### src/rtl/layers_mux_ctrl.sv
// -----------------------------------------------------------------------------
// layers_mux_ctrl
// Per-pixel layer arbiter and frame-synchronous controller for the VGA path.
// Each clock it picks the colour of the highest-priority visible, enabled,
// non-transparent layer (layer 0 wins). If no layer qualifies it picks the
// background colour. Off-screen pixels are black. The chosen colour is
// registered.
// Per frame it ORs every collision participant into an accumulator. The
// accumulator is published as collisionFlags on startOfFrame, and
// frameCount is incremented at the same time.
//
// Ports
//   clk            pixel clock
//   resetN         asynchronous active-low reset
//   startOfFrame   one-cycle pulse on the first pixel of a frame
//   pixelX/pixelY  current pixel coordinates (11 bits each)
//   layerDrawReq   per-layer draw request, bit 0 = highest priority
//   layerRGB       layer i colour in [8i+7:8i], RRRGGGBB
//   BG_RGB         background colour
//   bordersDrawReq background drawer is painting a border/bracket pixel
//   enableMaskIn   requested layer enable mask
//   enableMaskWr   write strobe for enableMaskIn
//   RGBout         registered pixel colour
//   collisionPulse one-cycle pulse on the first collision of a frame
//   collisionFlags sticky collision flags of the previous frame
//                  (bit i = layer i, bit 4 = borders)
//   frameCount     completed frames, wraps at 8 bits
// -----------------------------------------------------------------------------
module layers_mux_ctrl #(
  parameter logic [7:0] TRANSPARENT_ENCODING = 8'hFF,
  parameter int         H_VISIBLE            = 640,
  parameter int         V_VISIBLE            = 480
) (
  input  logic        clk,
  input  logic        resetN,
  input  logic        startOfFrame,
  input  logic [10:0] pixelX,
  input  logic [10:0] pixelY,
  input  logic [3:0]  layerDrawReq,
  input  logic [31:0] layerRGB,
  input  logic [7:0]  BG_RGB,
  input  logic        bordersDrawReq,
  input  logic [3:0]  enableMaskIn,
  input  logic        enableMaskWr,
  output logic [7:0]  RGBout,
  output logic        collisionPulse,
  output logic [4:0]  collisionFlags,
  output logic [7:0]  frameCount
);

  logic [3:0] r_mask_pend;
  logic [3:0] r_mask_act;
  logic [4:0] r_acc;
  logic       r_seen;

  logic       w_visible;
  logic [3:0] w_mask_eff;
  logic [3:0] w_active;
  logic [4:0] w_part;
  logic [2:0] w_cnt;
  logic       w_coll;
  logic [7:0] w_rgb;
  logic       w_seen_eff;
  logic [4:0] w_acc_base;

  assign w_visible = (pixelX < 11'(H_VISIBLE)) && (pixelY < 11'(V_VISIBLE));

  // The startOfFrame pixel already belongs to the new frame, so it must see
  // the mask that becomes active on this edge. That is either the pending
  // value or a write landing on the same cycle.
  assign w_mask_eff = startOfFrame ? (enableMaskWr ? enableMaskIn : r_mask_pend)
                                   : r_mask_act;

  always_comb begin
    w_active = 4'b0000;
    for (int i = 0; i < 4; i++) begin
      w_active[i] = layerDrawReq[i] && w_mask_eff[i] && w_visible &&
                    (layerRGB[8*i +: 8] != TRANSPARENT_ENCODING);
    end
  end

  assign w_part = {bordersDrawReq && w_visible, w_active};

  always_comb begin
    w_cnt = 3'd0;
    for (int i = 0; i < 5; i++) begin
      w_cnt = w_cnt + 3'(w_part[i]);
    end
  end

  assign w_coll = (w_cnt >= 3'd2);

  // Scan from lowest priority up so the lowest-index active layer wins.
  always_comb begin
    w_rgb = BG_RGB;
    for (int i = 3; i >= 0; i--) begin
      if (w_active[i]) w_rgb = layerRGB[8*i +: 8];
    end
    if (!w_visible) w_rgb = 8'h00;
  end

  // On startOfFrame the frame state is cleared first. A collision on that
  // same pixel then counts toward the new frame.
  assign w_seen_eff = startOfFrame ? 1'b0 : r_seen;
  assign w_acc_base = startOfFrame ? 5'b00000 : r_acc;

  // Output stage: colour and collision pulse, one cycle after the inputs
  always_ff @(posedge clk or negedge resetN) begin
    if (!resetN) begin
      RGBout         <= 8'h00;
      collisionPulse <= 1'b0;
    end else begin
      RGBout         <= w_rgb;
      collisionPulse <= w_coll && !w_seen_eff;
    end
  end

  // Frame control: masks, accumulator and published per-frame state
  always_ff @(posedge clk or negedge resetN) begin
    if (!resetN) begin
      r_mask_pend    <= 4'b1111;
      r_mask_act     <= 4'b1111;
      r_acc          <= 5'b00000;
      r_seen         <= 1'b0;
      collisionFlags <= 5'b00000;
      frameCount     <= 8'h00;
    end else begin
      if (enableMaskWr) r_mask_pend <= enableMaskIn;
      if (startOfFrame) begin
        r_mask_act     <= w_mask_eff;
        collisionFlags <= r_acc;
        frameCount     <= frameCount + 8'd1;
      end
      r_acc  <= w_coll ? (w_acc_base | w_part) : w_acc_base;
      r_seen <= w_seen_eff || w_coll;
    end
  end

endmodule

### config.mk
export PLATFORM = ihp-sg13g2
export DESIGN_NAME = layers_mux_ctrl
export DESIGN_NICKNAME = d
export VERILOG_FILES = /design/src/rtl/layers_mux_ctrl.sv
export SDC_FILE = /design/constraint.sdc
export NUM_CORES = 1
export LEC_CHECK = 0
export BUFFER_PORTS_ARGS = -buffer_cell sg13g2_buf_4
export CAP_MARGIN = 20
export CORE_MARGIN = 24
export CORE_UTILIZATION = 49
export CTS_CLUSTER_DIAMETER = 80
export CTS_CLUSTER_SIZE = 7
export DETAILED_ROUTE_END_ITERATION = 12
export GPL_ROUTABILITY_DRIVEN = 0
export GPL_TIMING_DRIVEN = 0
export PLACE_DENSITY = 0.79
export SKIP_LAST_GASP = 1
export SLEW_MARGIN = 20
export SYNTH_ARGS = -nofsm -noshare
export SYNTH_HDL_FRONTEND = slang
export SYNTH_SLANG_ARGS = --single-unit
export TNS_END_PERCENT = 100
### constraint.sdc
create_clock -name clk -period 1.3 [get_ports clk]
set_input_delay 0.13 -clock clk [delete_from_list [all_inputs] [get_ports clk]]
set_output_delay 0.13 -clock clk [all_outputs]
set_load 0.01 [all_outputs]
==> run summary, run 1 <==
- finished, final reports clean — status
- 217 — cells after synthesis
- 76.0% — Core Util, Final
- 0 — pins over their fanout limit
- 7.71 mm — final HPWL from detailed placement
- 0 — antenna viol nets, final
- 0 — max-cap violation count
- 27.2 um — post-detailed-route wirelength per cell
- buf_4 (96), dfrbpq_1 (36), o21ai_1 (24), inv_1 (21), buf_1 (18) — highest-count cells in the layout ignoring fill and taps
- 3 — number of H-tree levels
- 0 — Setup-failing EPs final
- 0 — drt drc
- 237 ps — transition at the pin with the smallest max-transition slack
- 13.8 mm — global-route wire length before repair
- 4 — Detailed Routing Iterations Pass 1
- 0 — total global routing overflow
- 6.03 ps — clock skew after layout
- -395 ps — setup slack after placement
- 9.06 mm — wire length after detailed routing
- 406 — final net count
- 3580 sq um — post-synthesis cell area
- 21 — num rows
- 2053 — via count of the first global-routing pass
- 17800 sq um — area of the die
- buf_4 — most common library cell in the layout ignoring fill and taps
- 16.5 sq um — average cell area after synthesis
- 36 — flop and latch count out of synthesis
- 4930 uV — Max rail drop VDD
- reg -> reg — category of the critical setup timing path
- 36 — number of sinks on the clock net
- 1310 ps — data arrival at the endpoint of the critical path
- 5.82 — number of vias per cell
- 8 — maximum fanout along the worst path
- 7.17% — global-route total usage across every layer
- 44.0% — area grow syn2layout
- 90.5% — worst slew margin relative to its limit
- 61.9 ps — Worst Slack Setup Final
- 52.8% — starting density of the core
- 105 — Initial DRC Count
- in -> reg — path category of the worst min-delay check
- 547 nW/um^2 — power per cell area
- 0 — number of max-slew violations in the final report
- 0 — inserted tap cell count
- 133 um — floorplan die width
- 1240 ps — final critical path time including I/O delays and setup
- 133 um — height of the die
- 220 ps — clock latency reported for the late side of the worst-skew pair
- 1 — number of warnings issued by yosys
- 0 — initial antenna violation count
- flop — capturing element type of the critical path
- 28 — unique cell type count in the Yosys netlist
- 1937 — number of vias after detailed routing
- 1370 ps — Required @ worst endpoint
- 33.0% — fraction of layout cells with a size suffix above 1
- done — TritonCTS clock tree
- 97 — I/O Pins
- 49.2% — sequential-to-total area share from yosys stat
- 0 — number of inserted diodes
- buf_4 — Root Buffer
- 142 nW — leakage power
- 292 — syn_nets
- yes — setup repair after global routing missed its margin
- 9 — pin count of the biggest net entering global routing
- 95.2% — post-route clock period utilization
- 9 — TritonCTS buffer count
- 84 — port buffer count
- 40 ps — CTS clk-pin slew, worst paths
- flop — startpoint type of the worst setup path
- 6780 sq um — core area
- 0 — Final Hold Violating Endpoints
- 2 — deepest clock path buffer count
- 0.808 GHz — Max Fclk
-- logic make-up after synthesis --
logic type,Yosys count,share of synthesized area (%)
compound gates,60,17.6
flops,36,49.2
mux,9,4.56
simple gates,77,20.4
xor+xnor,8,3.24
buf+inv,27,4.91
-- where the power goes --
group	switching [mW]	total, mW	internal (mW)
Combinational	0.229	0.559	0.329
Sequential	0.0709	1.75	1.68
Clock	0.248	0.510	0.262
-- sequential cells by signal, summed over array words and instances (netlist names) --
| signal | cells |
|---|---|
| r_mask_act | 4 |
| RGBout | 8 |
| frameCount | 8 |
| r_mask_pend | 4 |
| r_acc | 5 |
| collisionPulse | 1 |
| r_seen | 1 |
| collisionFlags | 5 |
-- worst max-delay path, cell delays in order (launching register included) --
cell and delay, ps:
dfrbpq_1 170, nor2b_1 70, o21ai_1 140, nand3_1 120, buf_4 110, buf_8 80
nor3_2 120, a221oi_1 110, a221oi_1 160
-- synth_stat cells --
cell type	count	area (sq um)
a21o_1	12	152
a21oi_1	16	145
a21oi_2	2	29.0
a221oi_1	6	87.1
and2_1	4	36.3
and3_1	2	25.4
and4_1	2	29.0
buf_1	7	50.8
buf_2	2	18.1
buf_4	1	14.5
dfrbpq_1	36	1760
inv_1	17	92.5
mux2_1	9	163
nand2_1	9	65.3
nand2b_1	13	118
nand3_1	9	81.6
nand4_1	15	163
nor2_1	7	50.8
nor2_2	1	10.9
nor2b_1	5	45.4
nor3_1	3	27.2
nor3_2	1	16.3
nor4_1	1	10.9
o21ai_1	24	218
or2_1	4	36.3
or4_1	1	14.5
xnor2_1	5	72.6
xor2_1	3	43.5
-- per-stage QoR --
stage / cell area [sq um] / std cells / setup TNS [ps] / total power, mW / hold slack [ps]
final: 5160 / 333 / 0 / 2.82 / 91.4
after detailed placement: 4920 / 317 / -4120 / 2.32 / 272
after global placement: 4800 / 301 / -287 / 2.29 / 270
after global routing: 5160 / 333 / -33.7 / 2.95 / 80.3
after floorplan: 3580 / 217 / 0 / 1.99 / 227
after CTS: 5090 / 332 / 0 / 2.83 / 81.1
-- layer usage --
| metal | global-route usage (%) | vias up | wire (um) |
|---|---|---|---|
| Metal1 | - | 1029 | - |
| Metal2 | 16.4 | 871 | 4550 |
| Metal3 | 12.3 | 37 | 4310 |
| Metal4 | 0.390 | 0 | 202 |
| Metal5 | 0 | - | 0 |
-- timing repair --
action / 4_1_cts / 5_1_grt
setup buffers: 2 / 1
hold buffers: 0 / 0
gates resized for setup: 4 / 12
endpoints found under the setup margin: 11 / 13
pin swaps: 2 / 7
gates cloned: 0 / 0
-- worst paths after layout --
check,start,cells past startpoint,slack (ps),to
min,BG_RGB[0],3,90,RGBout[0]
max reg2reg,r_mask_pend[3],8,60,RGBout[1]
min reg2reg,frameCount[7],1,280,frameCount[7]
min in group asynchronous,resetN,2,260,RGBout[0]
max in group asynchronous,resetN,3,740,collisionFlags[0]
max,r_mask_pend[3],8,60,RGBout[1]
-- area by class of cell --
| cell class | instances | area, sq um |
|---|---|---|
| flip-flops and latches | 36 | 1760 |
| multi-input cells | 154 | 1650 |
| fillers | 308 | 1630 |
| repair buffers | 103 | 1410 |
| clock buffers | 9 | 131 |
| inverters | 17 | 92.5 |
| plain buffers | 10 | 83.5 |
| clock inverters | 4 | 21.8 |
(Power assumes the default switching activity.)
==> run 2: changes to the inputs <==
Settings changed: RECOVER_POWER set to 100.
==> run 2 against run 1 <==
  * Combinational power shrank 8.4%
  * Critical path depth is the same
  * Hold slack lost 0.65 ps
  * Clock skew shrank 0.93 ps
  * Global-route usage is the same
  * Cell count is the same
  * Power shrank 2.0%
  * Critical endpoint unchanged
==> run summary, run 2 (same netlist as run 1, synthesis figures left out) <==
- 97 — I/O Pins
- 90.7 ps — Final Hold Slack
- 36 — number of sinks on the clock net
- 27.3 um — post-detailed-route wirelength per cell
- finished, final reports clean — status
- 7.71 mm — final HPWL from detailed placement
- 3 — hold depth
- 21 — num rows
- 6780 sq um — core area
- 333 — fin cells
- 547 nW/um^2 — power per cell area
- 95.0% — post-route clock period utilization
- 5.10 ps — clock skew after layout
- flop — capturing element type of the critical path
- in -> reg — path category of the worst min-delay check
- BG_RGB[0] — startpoint of the worst hold path
- 2053 — via count of the first global-routing pass
- 0.810 GHz — Max Fclk
- 13.8 mm — global-route wire length before repair
- buf_4 — Root Buffer
- 102 — Initial DRC Count
- 133 um — floorplan die width
- 144 nW — leakage power
- reg -> reg — category of the critical setup timing path
- 63.1% — Sequential Power Share
- 0 — number of inserted diodes
- RGBout[1] — endpoint of the lowest-slack register-to-register path
- 316 — fill cell count
- 317 — placed instance count
- 8 — worst r2r path cells
- RGBout x8, frameCount x8 — registers with the highest flip-flop counts
- 133 um — height of the die
- 9 — pin count of the biggest net entering global routing
- buf_4 — most common library cell in the layout ignoring fill and taps
- 0 — antenna viol nets, final
- 84 — port buffer count
- RGBout[0] — endpoint with the worst hold slack
- 1950 — number of vias after detailed routing
- 0 — total global routing overflow
- 8 — maximum fanout along the worst path
- 2 — deepest clock path buffer count
- 0 — inserted tap cell count
- 1370 ps — Required @ worst endpoint
- 18.4% — clock network fraction of total power
- 0 — Setup-failing EPs final
- 41.1% — area grow syn2layout
- 241 ps — transition at the pin with the smallest max-transition slack
- 17800 sq um — area of the die
- 170 ps — maximum single-stage delay on the critical path
- 1240 ps — final critical path time including I/O delays and setup
- 74.5% — Core Util, Final
- 90.4% — worst slew margin relative to its limit
- 0.540 mW — switching power summed over all nets
- 60 ps — setup slack, reg-to-reg
- 7.17% — global-route total usage across every layer
- 5940 uV — Max rail drop VDD
- a221oi_1 — most repeated library cell on the critical path
- done — TritonCTS clock tree
- 9 — TritonCTS buffer count
- 0 — max-cap violation count
- buf_4 (73), dfrbpq_1 (36), buf_1 (33), o21ai_1 (24), inv_1 (21) — highest-count cells in the layout ignoring fill and taps
- 3 — number of H-tree levels
- 0 — number of buffers added to fix hold violations after cts
- r_mask_pend[3] — origin of the critical flop-to-flop path
- 0 — pins over their fanout limit
- nor2b_1 > o21ai_1 > nand3_1 > buf_4 > buf_8 > nor3_2 > a221oi_1 > a221oi_1 — Cell Chain, Critical Path
- 5.86 — number of vias per cell
- 2.77 mW — Power, Total
- 4 — Detailed Routing Iterations Pass 1
- 25.8% — fraction of layout cells with a size suffix above 1
- 52.8% — starting density of the core
- 2.23 mW — Internal Pwr Total
- 0 — number of max-slew violations in the final report
- 0 — initial antenna violation count
- 9.08 mm — wire length after detailed routing
- 406 — final net count
- 40 ps — CTS clk-pin slew, worst paths
- 18.5% — Gate power share
- flop — startpoint type of the worst setup path
- 220 ps — clock latency reported for the late side of the worst-skew pair
- dfrbpq_1 — slowest stage cell on the critical path
- 19.5% — switching share of total power
- 0 — drt drc
- 1310 ps — data arrival at the endpoint of the critical path
- yes — setup repair after global routing missed its margin
- 0 — Final Hold Violating Endpoints
==> run 2: worst max-delay path by stage <==
| stage | from | to | slack (ps) |
|---|---|---|---|
| after floorplan | r_mask_pend[3] | RGBout[0] | 200 |
| after global placement | enableMaskWr | RGBout[1] | -80 |
| after detailed placement | startOfFrame | RGBout[3] | -390 |
| after CTS | r_mask_pend[0] | RGBout[1] | 5 |
| after global routing | r_mask_pend[2] | RGBout[1] | -20 |
| final | r_mask_pend[3] | RGBout[1] | 60 |
==> run 2: final cells by class <==
cell class | instances | area, sq um | share of cell area, %
Sequential cell | 36 | 1760 | 34.9
Timing Repair Buffer | 103 | 1310 | 25.9
Inverter | 17 | 92.5 | 1.83
Clock inverter | 4 | 21.8 | 0.431
Multi-Input combinational cell | 154 | 1650 | 32.7
Clock buffer | 9 | 131 | 2.59
Buffer | 10 | 81.6 | 1.62
==> run 2: per-stage QoR <==
stage	cell area (sq um)	setup WS, ps	TNS, ps
6_report	5050	65.0	0
3_3_place_gp	4800	-75.2	-287
5_1_grt	5050	-17.7	-33.7
3_5_place_dp	4920	-395	-4120
2_1_floorplan	3580	201	0
4_1_cts	5090	4.67	0
==> run 2: what timing repair did <==
action                     4_1_cts  5_1_grt
gates cloned                     0        0
setup buffers                    2        1
resized for setup                4       12
pin swaps                        2        7
setup endpoints to repair       11       13
==> run 2: per-layer routing <==
layer | part of all wire, % | up-vias | routed length [um] | track usage [%]
Metal2 | 51 | 889 | 4610 | 16.4
Metal1 | - | 1028 | - | -
Metal4 | 1.7 | 0 | 152 | 0.390
Metal3 | 48 | 33 | 4320 | 12.3
Metal5 | 0 | - | 0 | 0
==> run 2: power by group through the flow <==
stage / clock [mW] / sequential, mW / combinational [mW]
floorplan: 0 / 1.78 / 0.208
global placement: 0 / 1.77 / 0.525
detailed placement: 0 / 1.77 / 0.546
CTS: 0.522 / 1.75 / 0.553
global route: 0.572 / 1.76 / 0.564
finish: 0.510 / 1.74 / 0.512
==> run 2: critical path: cells and delay by family (launching register included) <==
kind / cells / cell delay [ps]
and+or+nand+nor: 3 / 310
buffers and inverters: 2 / 190
DFF: 1 / 170
AOI/OAI and AO/OA: 3 / 410
==> run 3: changes to the inputs <==
Settings changed: ABC_AREA set to 1.
==> run 3 against run 2 <==
  * Count of clock-buffer cells in the layout did not move
  * Synthesized cell count rose by 14%
  * Critical path depth rose by 2
  * Clock skew fell by 1.4 ps
  * Clock power fell by 1%
  * Combinational power fell by 14%
  * Fmax rose by 3.1%
  * Flip-flop and latch count did not move
  * Register-to-register slack improved by 80 ps
  * Hold slack got worse by 7.8 ps
  * Largest cell class unchanged
  * Largest power group unchanged
==> run summary, run 3 <==
- finished, final reports clean — status
- 5.23 — number of vias per cell
- 340 — fill cell count
- 0.835 GHz — Max Fclk
- done — TritonCTS clock tree
- 1290 ps — data arrival at the endpoint of the critical path
- 49.1% — sequential-to-total area share from yosys stat
- nand2_1 — most common library cell in the layout ignoring fill and taps
- buf_1 — slowest stage cell on the critical path
- 3 — combined buffer and inverter count along the critical path
- 3.71 ps — clock skew after layout
- 102 ps — Worst Slack Setup Final
- 6.77% — global-route total usage across every layer
- 52.9% — starting density of the core
- 0 — Setup-failing EPs final
- 4730 uV — Max rail drop VDD
- 1 — number of warnings issued by yosys
- 0 — total global routing overflow
- 1898 — number of vias after detailed routing
- input pin — startpoint type of the worst setup path
- 97 — I/O Pins
- 12.3% — Metal3 routing resource usage after global routing
- 2 — deepest clock path buffer count
- 33.0% — simple-gate portion of the synthesized area
- 84 — port buffer count
- 23 — unique cell type count in the Yosys netlist
- dfrbpq_1 (49%), nand2_1 (16%), a21oi_1 (5.3%) — leading cell types by total area after synthesis
- 36 — flop and latch count out of synthesis
- enableMaskIn[2] — startpoint of the worst hold path
- 9 — TritonCTS buffer count
- 27.3% — fraction of layout cells with a size suffix above 1
- 227 ps — transition at the pin with the smallest max-transition slack
- 0 — drt drc
- 1390 ps — Required @ worst endpoint
- 344 — placed instance count
- 220 ps — clock latency reported for the late side of the worst-skew pair
- 0 — number of max-slew violations in the final report
- 74.3% — Core Util, Final
- Metal2 — busiest grt layer
- 93 — Initial DRC Count
- -265 ps — setup slack after placement
- 40 ps — CTS clk-pin slew, worst paths
- 4900 sq um — area of placed instances
- 0 — antenna viol nets, final
- 2.68 mW — Power, Total
- 436 — final net count
- startOfFrame — timing startpoint of the critical path
- 21 — num rows
- 0 — max-cap violation count
- dfrbpq_1 — most common flop cell mapped by yosys
- RGBout x8, frameCount x8 — registers with the highest flip-flop counts
- 83.0 ps — Final Hold Slack
- 3 — number of H-tree levels
- nand2_1 — top-count cell post-synth
- 0 — Final Hold Violating Endpoints
- dfrbpq_1 — biggest area consumer among synthesized cells
- 0 — inserted tap cell count
- 4 — Detailed Routing Iterations Pass 1
- 0 — number of inserted diodes
- 0 — initial antenna violation count
- flop — capturing element type of the critical path
- 1999 — via count of the first global-routing pass
- buf_4 > buf_4 > buf_1 > nand3_1 > nor2b_1 > and2_1 > nand2_1 > nor2b_1 > nand2_1 > xnor2_1 — Cell Chain, Critical Path
- in -> reg — path category of the worst min-delay check
- buf_4 — Root Buffer
- nand2_1 (74), buf_4 (72), dfrbpq_1 (36), buf_1 (28) — highest-count cells in the layout ignoring fill and taps
- 0 — pins over their fanout limit
- simple AND/OR/NAND/NOR gates — CP delay by family, top
- 8 — maximum fanout along the worst path
- 363 — fin cells
- 40.5% — area grow syn2layout
- 13.1 mm — global-route wire length before repair
- 17800 sq um — area of the die
- 36 — number of sinks on the clock net
- 0% — GRT Metal4 Usage
- 134 um — height of the die
- 134 um — floorplan die width
- 6780 sq um — core area
- 8.82 mm — wire length after detailed routing
- r_mask_pend[1] — origin of the critical flop-to-flop path
- 2.83% — xor and xnor area share after synthesis
- 24.3 um — post-detailed-route wirelength per cell
- 247 — cells after synthesis
- nand2_1 (77), dfrbpq_1 (36), a21oi_1 (21) — top cells by count, synth
- 3590 sq um — post-synthesis cell area
- 92.2% — post-route clock period utilization
- 7.40 mm — final HPWL from detailed placement
- 0 — number of buffers added to fix hold violations after cts
- 140 nW — leakage power
- 0 ps — final setup TNS
- in -> reg — category of the critical setup timing path
- 1200 ps — final critical path time including I/O delays and setup
- 7.58% — share of the synthesized area in compound gates (AO/OA/AOI/OAI)
- 9 — pin count of the biggest net entering global routing
- simple AND/OR/NAND/NOR gates — largest family of logic cells by synthesized area
- 14.5 sq um — average cell area after synthesis
- 5040 sq um — total non-filler cell area in the finished layout
- 2.53% — share of synthesized area spent on multiplexers
- 532 nW/um^2 — power per cell area
- 91.0% — worst slew margin relative to its limit
- 49.1% — post-synth top area share
- 322 — syn_nets
- 190 ps — maximum single-stage delay on the critical path
- 15.1% — Metal2 usage in global routing
==> run 3: where the power goes <==
group          internal (mW)  total (mW)  switching, mW
Combinational          0.258       0.441          0.183
Clock                  0.262       0.504          0.242
Sequential              1.68        1.74         0.0591
==> run 3: final cells by class <==
cell class | instances | area, sq um | share of cell area (%)
buffer | 4 | 47.2 | 0.936
clock buffer | 9 | 131 | 2.59
clock inverter | 4 | 21.8 | 0.432
inverter | 19 | 112 | 2.23
multi-input combinational | 187 | 1670 | 33.1
sequential | 36 | 1760 | 35.0
timing repair buffer | 104 | 1300 | 25.8
==> run 3: path summary, 6_finish.rpt <==
kind | slack, ps | end | cells after the start
max in group asynchronous | 670 | RGBout[0] | 3
worst min register to register | 280 | frameCount[4] | 1
min in group asynchronous | 530 | r_mask_pend[2] | 3
worst max-delay path | 100 | frameCount[7] | 10
worst max register to register | 140 | r_acc[3] | 12
worst min-delay path | 80 | r_mask_pend[2] | 2
==> run 3: cell families after synthesis <==
logic type | after synthesis
flops | 36
buf+inv | 24
xor+xnor | 7
simple gates | 145
compound gates | 30
mux | 5
==> run 3: timing repair <==
action	in CTS	in global routing
gates cloned	0	0
resized for setup	3	10
endpoints found under the setup margin	14	14
pin swaps	0	3
setup buffers	0	7
==> run 3: layer usage <==
layer / vias up / share of wire (%) / wire (um)
Metal1: 1044 / - / -
Metal4: 2 / 1.7 / 147
Metal2: 820 / 48 / 4240
Metal3: 32 / 50 / 4440
Metal5: - / 0.023 / 2
